--- src/rtl/trap_sequencer_if.sv ---
// Trap sequencer bus: trap context from the detection stage in,
// flush/redirect/status controls back out to the pipeline.
interface trap_sequencer_if #(
  parameter int XLEN  = 64,
  parameter int CNT_W = 16
);
  logic [2:0]       trap_type;
  logic [XLEN-1:0]  mtvec_addr;
  logic [XLEN-1:0]  mepc;
  logic             mret;
  logic             flush_if;
  logic             flush_id;
  logic             flush_ex;
  logic             flush_mem;
  logic             stall_fetch;
  logic             pc_redirect_valid;
  logic [XLEN-1:0]  pc_redirect;
  logic             in_handler;
  logic [2:0]       mcause_q;
  logic             halted;
  logic [CNT_W-1:0] trap_count;

  // Trap-detection / decode side: supplies the trap context.
  modport master (
    output trap_type, mtvec_addr, mepc, mret,
    input  flush_if, flush_id, flush_ex, flush_mem, stall_fetch,
    input  pc_redirect_valid, pc_redirect, in_handler, mcause_q,
    input  halted, trap_count
  );

  // Sequencer side: consumes the context, drives pipeline controls.
  modport slave (
    input  trap_type, mtvec_addr, mepc, mret,
    output flush_if, flush_id, flush_ex, flush_mem, stall_fetch,
    output pc_redirect_valid, pc_redirect, in_handler, mcause_q,
    output halted, trap_count
  );
endinterface

--- src/rtl/trap_sequencer.sv ---
// Machine-mode trap entry/return sequencer for the RV64I pipeline.
// Latches trap context, flushes the pipe for FLUSH_CYCLES, redirects
// fetch to the handler, returns on mret and halts on a double fault.
// Outputs are registered from the current state, so each state's
// effect is visible one cycle after the state is entered.
module trap_sequencer #(
  parameter int FLUSH_CYCLES = 3,
  parameter int XLEN         = 64,
  parameter int CNT_W        = 16
) (
  input  logic            clk,
  input  logic            rstn,
  trap_sequencer_if.slave bus
);

  localparam logic [2:0] S_IDLE     = 3'd0;
  localparam logic [2:0] S_FLUSH    = 3'd1;
  localparam logic [2:0] S_REDIRECT = 3'd2;
  localparam logic [2:0] S_HANDLER  = 3'd3;
  localparam logic [2:0] S_RETURN   = 3'd4;
  localparam logic [2:0] S_HALT     = 3'd5;

  // Counter preload so that FLUSH lasts exactly FLUSH_CYCLES cycles.
  localparam logic [3:0] FLUSH_LOAD = 4'(FLUSH_CYCLES - 1);

  // Saturating increment: trap_count sticks at all-ones.
  function automatic logic [CNT_W-1:0] sat_inc(input logic [CNT_W-1:0] c);
    if (&c) begin
      return c;
    end else begin
      return c + {{(CNT_W-1){1'b0}}, 1'b1};
    end
  endfunction

  logic [2:0]       state_q, state_d;
  logic [3:0]       cnt_q, cnt_d;
  logic [XLEN-1:0]  vec_q, vec_d;
  logic [XLEN-1:0]  epc_q, epc_d;
  logic [2:0]       mcause_q, mcause_d;
  logic [CNT_W-1:0] trap_count_q, trap_count_d;

  // Registered output copies; flush_q bit order is {mem, ex, id, if}.
  logic [3:0]       flush_q, flush_d;
  logic             stall_q, stall_d;
  logic             valid_q, valid_d;
  logic [XLEN-1:0]  pc_q, pc_d;
  logic             in_handler_q, in_handler_d;
  logic             halted_q, halted_d;

  logic             trap_s;

  assign trap_s = (bus.trap_type != 3'b000);

  // Next-state and trap-context capture.
  always_comb begin
    state_d      = state_q;
    cnt_d        = cnt_q;
    vec_d        = vec_q;
    epc_d        = epc_q;
    mcause_d     = mcause_q;
    trap_count_d = trap_count_q;
    case (state_q)
      S_IDLE: begin
        // A trap beats a simultaneous mret; a lone mret is ignored here.
        if (trap_s) begin
          mcause_d     = bus.trap_type;
          vec_d        = bus.mtvec_addr;
          epc_d        = bus.mepc;
          cnt_d        = FLUSH_LOAD;
          trap_count_d = sat_inc(trap_count_q);
          state_d      = S_FLUSH;
        end else begin
          state_d = S_IDLE;
        end
      end
      S_FLUSH: begin
        // The originating fault is still visible upstream, so trap_type is ignored.
        if (cnt_q == 4'd0) begin
          state_d = S_REDIRECT;
        end else begin
          cnt_d = cnt_q - 4'd1;
        end
      end
      S_REDIRECT: begin
        state_d = S_HANDLER;
      end
      S_HANDLER: begin
        // A trap inside the handler is a double fault and wins over mret.
        if (trap_s) begin
          mcause_d     = bus.trap_type;
          trap_count_d = sat_inc(trap_count_q);
          state_d      = S_HALT;
        end else if (bus.mret) begin
          state_d = S_RETURN;
        end else begin
          state_d = S_HANDLER;
        end
      end
      S_RETURN: begin
        state_d = S_IDLE;
      end
      S_HALT: begin
        state_d = S_HALT;
      end
      default: begin
        state_d = S_IDLE;
      end
    endcase
  end

  // Output values implied by the current state.
  always_comb begin
    flush_d      = 4'b0000;
    stall_d      = 1'b0;
    valid_d      = 1'b0;
    pc_d         = pc_q;
    in_handler_d = 1'b0;
    halted_d     = 1'b0;
    case (state_q)
      S_FLUSH: begin
        flush_d = 4'b1111;
        stall_d = 1'b1;
      end
      S_REDIRECT: begin
        valid_d = 1'b1;
        pc_d    = vec_q;
      end
      S_HANDLER: begin
        in_handler_d = 1'b1;
      end
      S_RETURN: begin
        valid_d      = 1'b1;
        pc_d         = epc_q;
        flush_d      = 4'b0011;
        in_handler_d = 1'b1;
      end
      S_HALT: begin
        halted_d = 1'b1;
        stall_d  = 1'b1;
        flush_d  = 4'b1111;
      end
      default: begin
        flush_d = 4'b0000;
      end
    endcase
  end

  // State and latched trap context.
  always_ff @(posedge clk or negedge rstn) begin
    if (!rstn) begin
      state_q      <= S_IDLE;
      cnt_q        <= 4'd0;
      vec_q        <= {XLEN{1'b0}};
      epc_q        <= {XLEN{1'b0}};
      mcause_q     <= 3'b000;
      trap_count_q <= {CNT_W{1'b0}};
    end else begin
      state_q      <= state_d;
      cnt_q        <= cnt_d;
      vec_q        <= vec_d;
      epc_q        <= epc_d;
      mcause_q     <= mcause_d;
      trap_count_q <= trap_count_d;
    end
  end

  // Registered pipeline-control outputs.
  always_ff @(posedge clk or negedge rstn) begin
    if (!rstn) begin
      flush_q      <= 4'b0000;
      stall_q      <= 1'b0;
      valid_q      <= 1'b0;
      pc_q         <= {XLEN{1'b0}};
      in_handler_q <= 1'b0;
      halted_q     <= 1'b0;
    end else begin
      flush_q      <= flush_d;
      stall_q      <= stall_d;
      valid_q      <= valid_d;
      pc_q         <= pc_d;
      in_handler_q <= in_handler_d;
      halted_q     <= halted_d;
    end
  end

  assign bus.flush_if          = flush_q[0];
  assign bus.flush_id          = flush_q[1];
  assign bus.flush_ex          = flush_q[2];
  assign bus.flush_mem         = flush_q[3];
  assign bus.stall_fetch       = stall_q;
  assign bus.pc_redirect_valid = valid_q;
  assign bus.pc_redirect       = pc_q;
  assign bus.in_handler        = in_handler_q;
  assign bus.mcause_q          = mcause_q;
  assign bus.halted            = halted_q;
  assign bus.trap_count        = trap_count_q;

endmodule
--- src/flat_wrapper.sv ---
// flat-port wrapper written by rule: the top's interface ports become plain ports
module trap_sequencer_flat 
#(
  parameter int FLUSH_CYCLES = 3,
  parameter int XLEN         = 64,
  parameter int CNT_W        = 16
)
  (clk, rstn, bus_trap_type, bus_mtvec_addr, bus_mepc, bus_mret, bus_flush_if, bus_flush_id, bus_flush_ex, bus_flush_mem, bus_stall_fetch, bus_pc_redirect_valid, bus_pc_redirect, bus_in_handler, bus_mcause_q, bus_halted, bus_trap_count);
  trap_sequencer_if #(.XLEN(XLEN), .CNT_W(CNT_W)) bus_i ();
  input  logic clk;
  input  logic rstn;
  input wire logic [$bits(bus_i.trap_type)-1:0] bus_trap_type;
  input wire logic [$bits(bus_i.mtvec_addr)-1:0] bus_mtvec_addr;
  input wire logic [$bits(bus_i.mepc)-1:0] bus_mepc;
  input wire logic [$bits(bus_i.mret)-1:0] bus_mret;
  output wire logic [$bits(bus_i.flush_if)-1:0] bus_flush_if;
  output wire logic [$bits(bus_i.flush_id)-1:0] bus_flush_id;
  output wire logic [$bits(bus_i.flush_ex)-1:0] bus_flush_ex;
  output wire logic [$bits(bus_i.flush_mem)-1:0] bus_flush_mem;
  output wire logic [$bits(bus_i.stall_fetch)-1:0] bus_stall_fetch;
  output wire logic [$bits(bus_i.pc_redirect_valid)-1:0] bus_pc_redirect_valid;
  output wire logic [$bits(bus_i.pc_redirect)-1:0] bus_pc_redirect;
  output wire logic [$bits(bus_i.in_handler)-1:0] bus_in_handler;
  output wire logic [$bits(bus_i.mcause_q)-1:0] bus_mcause_q;
  output wire logic [$bits(bus_i.halted)-1:0] bus_halted;
  output wire logic [$bits(bus_i.trap_count)-1:0] bus_trap_count;
  assign bus_i.trap_type = bus_trap_type;
  assign bus_i.mtvec_addr = bus_mtvec_addr;
  assign bus_i.mepc = bus_mepc;
  assign bus_i.mret = bus_mret;
  assign bus_flush_if = bus_i.flush_if;
  assign bus_flush_id = bus_i.flush_id;
  assign bus_flush_ex = bus_i.flush_ex;
  assign bus_flush_mem = bus_i.flush_mem;
  assign bus_stall_fetch = bus_i.stall_fetch;
  assign bus_pc_redirect_valid = bus_i.pc_redirect_valid;
  assign bus_pc_redirect = bus_i.pc_redirect;
  assign bus_in_handler = bus_i.in_handler;
  assign bus_mcause_q = bus_i.mcause_q;
  assign bus_halted = bus_i.halted;
  assign bus_trap_count = bus_i.trap_count;
  trap_sequencer #(.FLUSH_CYCLES(FLUSH_CYCLES), .XLEN(XLEN), .CNT_W(CNT_W)) u_core (.clk(clk), .rstn(rstn), .bus(bus_i));
endmodule
--- config.mk ---
export PLATFORM = asap7
export DESIGN_NAME = trap_sequencer_flat
export DESIGN_NICKNAME = d
export VERILOG_FILES = /design/src/rtl/trap_sequencer_if.sv /design/src/rtl/trap_sequencer.sv /design/src/flat_wrapper.sv
export SDC_FILE = /design/constraint.sdc
export NUM_CORES = 1
export LEC_CHECK = 0
export BUFFER_PORTS_ARGS = -buffer_cell BUFx2_ASAP7_75t_R
export CAP_MARGIN = 5
export CORE_UTILIZATION = 56
export CORNER = BC
export DETAILED_ROUTE_END_ITERATION = 12
export PLACE_DENSITY_LB_ADDON = 0.12
export SLEW_MARGIN = 10
export SYNTH_ARGS = -nofsm -noshare
export SYNTH_HDL_FRONTEND = slang
export SYNTH_SLANG_ARGS = --single-unit
export TNS_END_PERCENT = 10
--- constraint.sdc ---
# times in ps, capacitances in fF
create_clock -name clk -period 250 [get_ports clk]
set_clock_uncertainty 10 [all_clocks]
set_input_delay 25 -clock clk [delete_from_list [all_inputs] [get_ports clk]]
set_output_delay 25 -clock clk [all_outputs]
set_load 1 [all_outputs]
# [After elaboration in Yosys (flattened, before gate mapping)]
# Cells that the tools add are included.
[word_totals] register_bits=226 inputBits=134 out_inout_bits=91 word_cells=51
[classes] add_sub_neg=2 n_eq_ne=8 n_mux=14 n_bitwise=1 reduce_logical=14
[ops] cell="$pmux W64 S2" n=1
[ops] cell="$add A16 B1 Y16 const B" n=1
[ops] cell="$pmux W4 S2" n=2
[ops] cell="$reduce_and A16 Y1" n=1
[ops] cell="$pmux W3 S5" n=1
[ops] cell="$mux W3" n=3
[ops] cell="$mux W4" n=2
[ops] cell="$reduce_or A2 Y1" n=4
[ops] cell="$eq A3 B2 Y1 const B" n=2
[ops] cell="$eq A3 B3 Y1 const B" n=2
[ops] cell="$reduce_and A3 Y1" n=2
[ops] cell="$mux W1" n=5
[ops] cell="$logic_not A4 Y1" n=1
[ops] cell="$ne A2 B1 Y1 const B" n=2
[ops] cell="$reduce_and A2 Y1" n=2
[ops] cell="$reduce_bool A2 Y1" n=2
[ops] cell="$sub A4 B1 Y4 const B" n=1
[ops] cell="$eq A3 B1 Y1 const B" n=1
[ops] cell="$logic_not A3 Y1" n=1
[ops] cell="$reduce_bool A3 Y1" n=1
[ops] cell="$ne A2 B2 Y1 const B" n=1
[ops] cell="$not A1 Y1" n=1

# [Longest topological paths before layout]
# Gate-level depths: netlist of run 1.
[depth] ltp_word=3 mapped_depth=9 ltp_nobuf=5

# [Worst setup path before layout of run 1]
# No wires, ideal clock.
[synth_timing] path_type="register to register" from="register u_core.trap_count_q[1] (netlist: u_core.bus.trap_count[1])" to="register u_core.trap_count_q[11] (netlist: u_core.bus.trap_count[11])" setup_ps=14.7 t_arrival_ps=178.8 required_time_ps=225.3 setup_slack_ps=46.6 stages_incl_launch_ff=6 n_path_buf=0 period_less_slack_ps=203.4 cell_sequence="DFFASRHQNx1 -> OR3x1 -> OR3x1 -> OR3x1 -> NOR2x1 -> XNOR2x2"
[synth_via] elab_chain_cells=3 elab_cells_between_ends=4 classes_between="add/sub: 1; bitwise: 1; reduce/logical: 2"
[synth_lines] element="start: declaration" line="trap_sequencer.sv:40" text="logic [CNT_W-1:0] trap_count_q, trap_count_d;"
[synth_lines] element="start signal: assignment" line="trap_sequencer.sv:156" text="trap_count_q <= {CNT_W{1'b0}};"
[synth_lines] element="start signal: assignment" line="trap_sequencer.sv:163" text="trap_count_q <= trap_count_d;"
[synth_lines] element="parallel branches: the longest is 3 deep, another holds $add A16 B1 Y16"
# Several ways; the timed one is not identified.
# A chain may end at the register's enable or synchronous reset.

# [Worst setup path after layout of run 1]
[layout_timing] from="register u_core.state_q[1]" to="register u_core.epc_q[52]"
[layout_via] elab_chain_cells=2
[layout_lines] element="start: declaration" line="trap_sequencer.sv:35" text="logic [2:0] state_q, state_d;"
[layout_lines] element="start signal: assignment" line="trap_sequencer.sv:158" text="state_q <= state_d;"
[layout_lines] element="$logic_not A3 Y1" line="trap_sequencer.sv:62" text="case (state_q)"
[layout_lines] element="$reduce_and A2 Y1 (no line)"
[layout_lines] element="end signal: assignment" line="trap_sequencer.sv:154" text="epc_q <= {XLEN{1'b0}};"
[layout_lines] element="end signal: assignment" line="trap_sequencer.sv:161" text="epc_q <= epc_d;"
[layout_lines] element="end: declaration" line="trap_sequencer.sv:38" text="logic [XLEN-1:0] epc_q, epc_d;"
# Every way passes these cells.

==> run_results.csv, run 1 <==
group,metric,value,unit
placed_design,dp_slack,23.59,ps
yosys,yosys_warnings,1,
clocking,htree_levels,1,
clocking,root_buffer,"BUFx4",
yosys,yosys.area_share.simple,18.62,%
timing,finalCritPeriodShare,97.80,%
drt,vias_per_cell,6.217,
pwr,leakagePower,0.1085,uW
die,pin_count,225,
drt,wl,3.945,mm
die,start_util,56.84,%
critical_path,regToRegSetupSlack,5,ps
final_layout,area_delta_synth_final,49.38,%
timing,setup_tns,0,ps
clocking,clock-sinks,223,
die,core_area,265.1,sq um
die,die_y,18.40,microns
final_layout,final_cell_mix,"776 x BUFx2, 223 x DFFASRHQNx1, 223 x TIEHIx1, 197 x NOR2x1, 197 x AO21x1",
timing,worst_pin_slew,175.1,ps
final_layout,final_area,225.1,sq um
pwr,power_per_cell_area,34810,nW/um^2
yosys,yosysTopAreaCellShare,56.11,%
global_routing,track_usage,11.67,%
global_routing,grt_max_degree,64,
critical_path,required,307,ps
pwr,vdd_drop_max,17.51,mV
run_status,status,"complete, no violations",
hold_path,min_path_type,"in2reg",
clocking,clkSlewWorstSetupHoldPaths,13,ps
timing,hold_viol_final,0,
die,die_w,18.40,microns
placed_design,dp_hpwl,2.051,mm
yosys,ys_seq_area_share,56.11,%
pwr,p_int,5030,uW
drt,dr_wl_m3,2.107,mm
yosys,synth.avg_cell_area,0.1533,sq um
drt,dr.pass1.iters,6,
drt,m4_wirelength,480,microns
drt,final_antenna_net_count,0,
timing,min_period,244.5,ps
global_routing,grt_pass1_vias,11218,
timing,setup_slack,5.492,ps
critical_path,crit_arrival,301,ps
yosys,synth_compound_area_share,17.61,%
final_layout,drive_gt1_share,46.90,%
placed_design,placed_cell_area,178.3,sq um
critical_path,critPathKind,"reg2reg",
final_layout,num-nets-final,2097,
clocking,clkLatencyLatePin,72,ps
yosys,synth_cell_types,25,
drt,num_vias,13061,
timing,finalSetupViolCount,0,
critical_path,crit_family,"simple AND/OR/NAND/NOR gates",
critical_path,path_buf_inv,3,
final_layout,final_common_cell,"BUFx2",
yosys,syn_inst,983,
critical_path,worst_setup_path_start_kind,"flop",
timing,fmax,4090,MHz
timing,maxSlewViolCount,0,
yosys,synthXorXnorAreaFrac,1.016,%
yosys,synth_area_leaders,"DFFASRHQNx1 56%, AO21x1 11%, NOR2x1 11%, AOI21x1 5.1%, AND2x2 4.1%",
pwr,finalPower,7836,uW
timing,rsz0062_at_grt,"no",
critical_path,crit_slowest_cell,"DFFASRHQNx1",
timing,maxSlewHeadroom,45.28,%
yosys,synth_fa_ha_area_share,0,%
final_layout,n_fill_cell,986,
placed_design,portBuffers,224,
drt,m2_length,1.182,mm
drt,routedWlPerCell,1.878,microns
critical_path,cp-end-kind,"flop",
critical_path,cp_cell_sequence,"BUFx3 -> AND3x1 -> AND2x6 -> BUFx6f -> NOR2x1 -> AO21x1 -> BUFx2",
die,rows,60,
clocking,cts_tree,"done",
final_layout,antennaDiodeCount,0,
run,drv_cap,0,
yosys,yosysTopAreaCell,"DFFASRHQNx1",
global_routing,grt_pass1_wl,5.338,mm
pwr,pwr-share-seq,34.9,%
yosys,synth_comb_area_leader,"simple AND/OR/NAND/NOR gates",
die,die_area,338.6,sq um
critical_path,cp_max_fo,40,
pwr,power_switching,2806,uW
clocking,clockBufferDepth,3,
pwr,p_clk_share,15.0,%
yosys,syn-cell-area,150.7,sq um
clocking,cts_buffers,26,
drt,drt_iter0_drc,363,
pwr,power_frac_comb,50.1,%
critical_path,max_stage_delay,53,ps
drt,drc,0,
pwr,power.share.switching,35.81,%
yosys,ys_ff_latch,223,
global_routing,grt_overflow,0,
placed_design,gp_congestion,0.5487,
final cells by class:
| cell class | instances | area, sq um | share of cell area [%] |
|---|---|---|---|
| Multi-Input combinational cell | 602 | 56.21 | 24.97 |
| Tap cell | 120 | 3.499 | 1.555 |
| Inverter | 93 | 4.068 | 1.807 |
| Timing Repair Buffer | 794 | 60.04 | 26.68 |
| Clock buffer | 46 | 6.969 | 3.096 |
| Sequential cell | 223 | 84.53 | 37.56 |
| Tie cell | 223 | 9.754 | 4.334 |
per-layer routing:
layer | up-vias | track usage [%] | part of all wire [%]
M1 | 4855 | - | -
M2 | 6883 | 26.89 | 30
M3 | 1140 | 24.26 | 53
M4 | 179 | 2.782 | 12
M5 | 2 | 3.594 | 4.3
M6 | 2 | 0 | 0
M7 | - | 0 | 0.076
through the flow:
stage,cells,hold WS [ps],util (%)
after detailed placement,1509,29.74,67.26
after floorplan,1205,-1.904,-
after CTS,1867,-43.65,78.47
after global routing,2101,-0.3095,84.91
after global placement,1509,29.27,67.26
final,2101,2.629,84.91
synthesized netlist by cell type:
master,count
BUFx4f,12
BUFx6f,5
AND2x2,71
DFFASRHQNx1,223
OR3x1,12
OR5x1,1
INVx1,93
XNOR2x2,3
TIEHIx1,1
AO21x1,197
OR2x2,3
AND4x1,1
NOR3x1,2
NAND2x1,10
OR3x2,1
OR4x1,6
BUFx2,23
NAND3x2,1
NOR2x1,197
AND3x1,10
XNOR2x1,6
BUFx3,24
OA21x2,10
AOI21x1,66
OAI21x1,5
path summary, 6_finish.rpt:
path / startpoint / end / cells after the start
setup / recovery: u_core.state_q[1] / u_core.epc_q[52] / 7
min in group asynchronous: rstn / u_core.bus.trap_count[14] / 6
hold / removal: bus_mtvec_addr[29] / u_core.vec_q[29] / 6
setup reg to reg: u_core.state_q[1] / u_core.epc_q[52] / 7
hold reg to reg: u_core.bus.trap_count[15] / u_core.bus.trap_count[15] / 1
max in group asynchronous: rstn / u_core.epc_q[20] / 6
cells by family (layout without fill, tap and decap cells):
kind of cell,after synthesis,after routing
AND/OR/NAND/NOR,315,315
AO/OA/AOI/OAI,278,278
flip-flops,223,223
buffers and inverters,157,933
XOR/XNOR,9,9
other,1,223
power by group through the flow:
stage               sequential [uW]  combinational [uW]  clock (uW)
global placement               2730                3120           0
detailed placement             2740                3150           0
CTS                            2710                3620        1170
global route                   2760                4090        1220
finish                         2740                3930        1170
floorplan                      2680                2690           0
flip-flops by register name, summed over array words and instances, names as in the netlist:
| signal | flops |
|---|---|
| u_core.bus.trap_count | 16 |
| u_core.state_q | 3 |
| u_core.bus.pc_redirect | 64 |
| u_core.bus.pc_redirect_valid | 1 |
| u_core.vec_q | 64 |
| u_core.bus.halted | 1 |
| u_core.flush_q | 2 |
| u_core.bus.mcause_q | 3 |
| u_core.cnt_q | 4 |
| u_core.epc_q | 64 |
| u_core.bus.in_handler | 1 |
worst register-to-register path: cells and delay by family (launching register included):
family                 cells  stage delay (ps)
buffers and inverters      3               78
DFF                        1               53
AOI/OAI and AO/OA          1               18
and+or+nand+nor            3               81
repair_timing:
action	4_1_cts	5_1_grt
hold endpoints to repair	199	136
setup buffers	0	2
hold buffers	312	232
endpoints found under the setup margin	0	15
gates resized for setup	0	0
(Power assumes the default switching activity.)
==> run 2: changes to the inputs <==
--- a/config.mk
+++ b/config.mk
@@ -11,6 +11,7 @@
 export CORNER = BC
 export DETAILED_ROUTE_END_ITERATION = 12
 export PLACE_DENSITY_LB_ADDON = 0.12
+export REMOVE_ABC_BUFFERS = 1
 export SLEW_MARGIN = 10
 export SYNTH_ARGS = -nofsm -noshare
 export SYNTH_HDL_FRONTEND = slang
==> run 2 against run 1 <==
Against the previous run:
- the flow now finishes with violations (negative setup slack)
- sequential share of layout area rose by 0.15 points
- count of clock-buffer cells in the layout fell by 2
- final cell count barely moved
- core utilization fell by 0.33 points
- die area did not move
- setup slack got worse by 7.2 ps
- non-clock buffer count rose by 2
- critical path depth did not move
- largest cell class unchanged
- largest power group unchanged
==> run_results.csv, run 2 (synthesized netlist as in run 1, its figures left out) <==
group,metric,value,unit
die,core_area,265.1,sq um
pwr,pwr-share-seq,35.0,%
drt,num_vias,12927,
run_status,status,"finished, violations left",
critical_path,cp-end-kind,"flop",
clocking,root_buffer,"BUFx4",
hold_path,min_path_type,"in2reg",
placed_design,portBuffers,224,
timing,hold_viol_final,0,
run_status,violations,"negative setup slack",
global_routing,grt_pass1_vias,11168,
clocking,cts_resized,0,
pwr,p_int,4990,uW
timing,rsz0062_at_grt,"yes",
clocking,clkLatencyLatePin,73,ps
final_layout,final_cell_mix,"777 x BUFx2, 223 x DFFASRHQNx1, 223 x TIEHIx1, 197 x NOR2x1, 197 x AO21x1",
pwr,finalPower,7801,uW
timing,fin_hold_ws,1.922,ps
timing,min_period,251.7,ps
pwr,power_frac_comb,50.5,%
die,rows,60,
pwr,power_switching,2811,uW
pwr,power_per_cell_area,34790,nW/um^2
placed_design,placed_cell_area,177.8,sq um
pwr,p_clk_share,14.6,%
placed_design,dp_slack,20.93,ps
global_routing,grt_pass1_wl,5.354,mm
critical_path,cp_max_fo,28,
critical_path,critPathKind,"reg2reg",
die,start_util,56.84,%
clocking,cts_buffers,26,
timing,finalCritPeriodShare,100.7,%
critical_path,crit_arrival,309,ps
final_layout,num-nets-final,2099,
drt,dr.pass1.iters,4,
critical_path,required,308,ps
pwr,power.share.switching,36.03,%
critical_path,crit_slowest_cell,"DFFASRHQNx1",
timing,maxSlewHeadroom,65.53,%
clocking,htree_levels,1,
global_routing,track_usage,11.68,%
pwr,vdd_drop_max,19.40,mV
critical_path,worst_setup_path_start_kind,"flop",
global_routing,grt_overflow,0,
timing,worst_pin_slew,110.3,ps
run,drv_cap,0,
clocking,clock-sinks,223,
critical_path,path_common_cell,"BUFx3",
drt,drt_iter0_drc,369,
timing,finalSetupViolCount,4,
placed_design,dp_hpwl,2.106,mm
die,pin_count,225,
drt,wl,3.914,mm
final_layout,drive_gt1_share,46.92,%
die,die_w,18.40,microns
die,die_area,338.6,sq um
clocking,cts_tree,"done",
placed_design,gp_congestion,0.5619,
timing,maxSlewViolCount,0,
timing,fmax,3973,MHz
drt,drc,0,
final_layout,antennaDiodeCount,0,
die,die_y,18.40,microns
clocking,clkSlewWorstSetupHoldPaths,14,ps
final_layout,final_common_cell,"BUFx2",
final_layout,area_delta_synth_final,48.80,%
timing,setup_slack,-1.722,ps
drt,final_antenna_net_count,0,
critical_path,cp_cell_sequence,"BUFx3 -> AND3x1 -> AND2x6 -> BUFx3 -> NOR2x1 -> AO21x1 -> BUFx2",
drt,routedWlPerCell,1.862,microns
global_routing,grt_max_degree,41,
pwr,leakagePower,0.1076,uW
critical_path,max_stage_delay,57,ps
clocking,clockBufferDepth,3,
final_layout,final_area,224.2,sq um
drt,vias_per_cell,6.150,
final_layout,n_fill_cell,1041,
## run 2: changes by cell type in the layout (fill, tap and decap cells not counted)
cell,previous run,this run
BUFx24,3,1
BUFx2,776,777
BUFx6f,12,11
BUFx3,11,15
INVx3,0,1
BUFx8,33,31
## run 2: area by class of cell
type	instances	area (sq um)	area share (%)
repair buffers	796	59.44	26.51
inverters	93	4.068	1.814
well taps	120	3.499	1.561
clock inverters	1	0.07290	0.03252
tie cells	223	9.754	4.351
multi-input cells	602	56.21	25.07
clock buffers	44	6.619	2.952
flip-flops and latches	223	84.53	37.71
## run 2: worst max-delay path, delay by kind of cell, from the launching register on
family                 cells  cell delay, ps
AO/OA/AOI/OAI              1              18
AND/OR/NAND/NOR            3              67
flip-flops                 1              57
buffers and inverters      3              81
## run 2: through the flow
step	cells	util (%)	setup TNS [ps]
2_1_floorplan	1141	-	-39970
3_3_place_gp	1512	67.07	0
3_5_place_dp	1512	67.07	0
4_1_cts	1870	78.20	0
5_1_grt	2102	84.58	-68.78
6_report	2102	84.58	-3.119
## run 2: path summary, 6_finish.rpt
kind	start	endpoint	slack, ps	depth (start not counted)
hold reg to reg	u_core.cnt_q[3]	u_core.cnt_q[2]	30	1
hold / removal	bus_mtvec_addr[1]	u_core.vec_q[1]	2	6
setup reg to reg	u_core.state_q[1]	u_core.epc_q[43]	-2	7
min in group asynchronous	rstn	u_core.bus.pc_redirect[22]	14	6
max in group asynchronous	rstn	u_core.cnt_q[0]	171	6
setup / recovery	u_core.state_q[1]	u_core.epc_q[43]	-2	7
## run 2: what timing repair did
item / 4_1_cts / 5_1_grt
hold buffers: 313 / 232
endpoints found under the hold margin: 272 / 137
setup buffers: 0 / 0
setup endpoints to repair: 0 / 11
## run 2: metal layers
metal	global-route usage (%)	wire length [microns]
M5	3.582	194
M2	26.90	1192
M7	0	0
M4	3.011	434
M6	0	0
M3	24.14	2093
## run 2: power by group through the flow
stage,clock network (uW),registers (uW),logic [uW]
final,1140,2730,3940
after global routing,1180,2760,4100
after CTS,1130,2710,3670
after detailed placement,0,2730,3150
after global placement,0,2730,3110
after floorplan,0,2690,2710
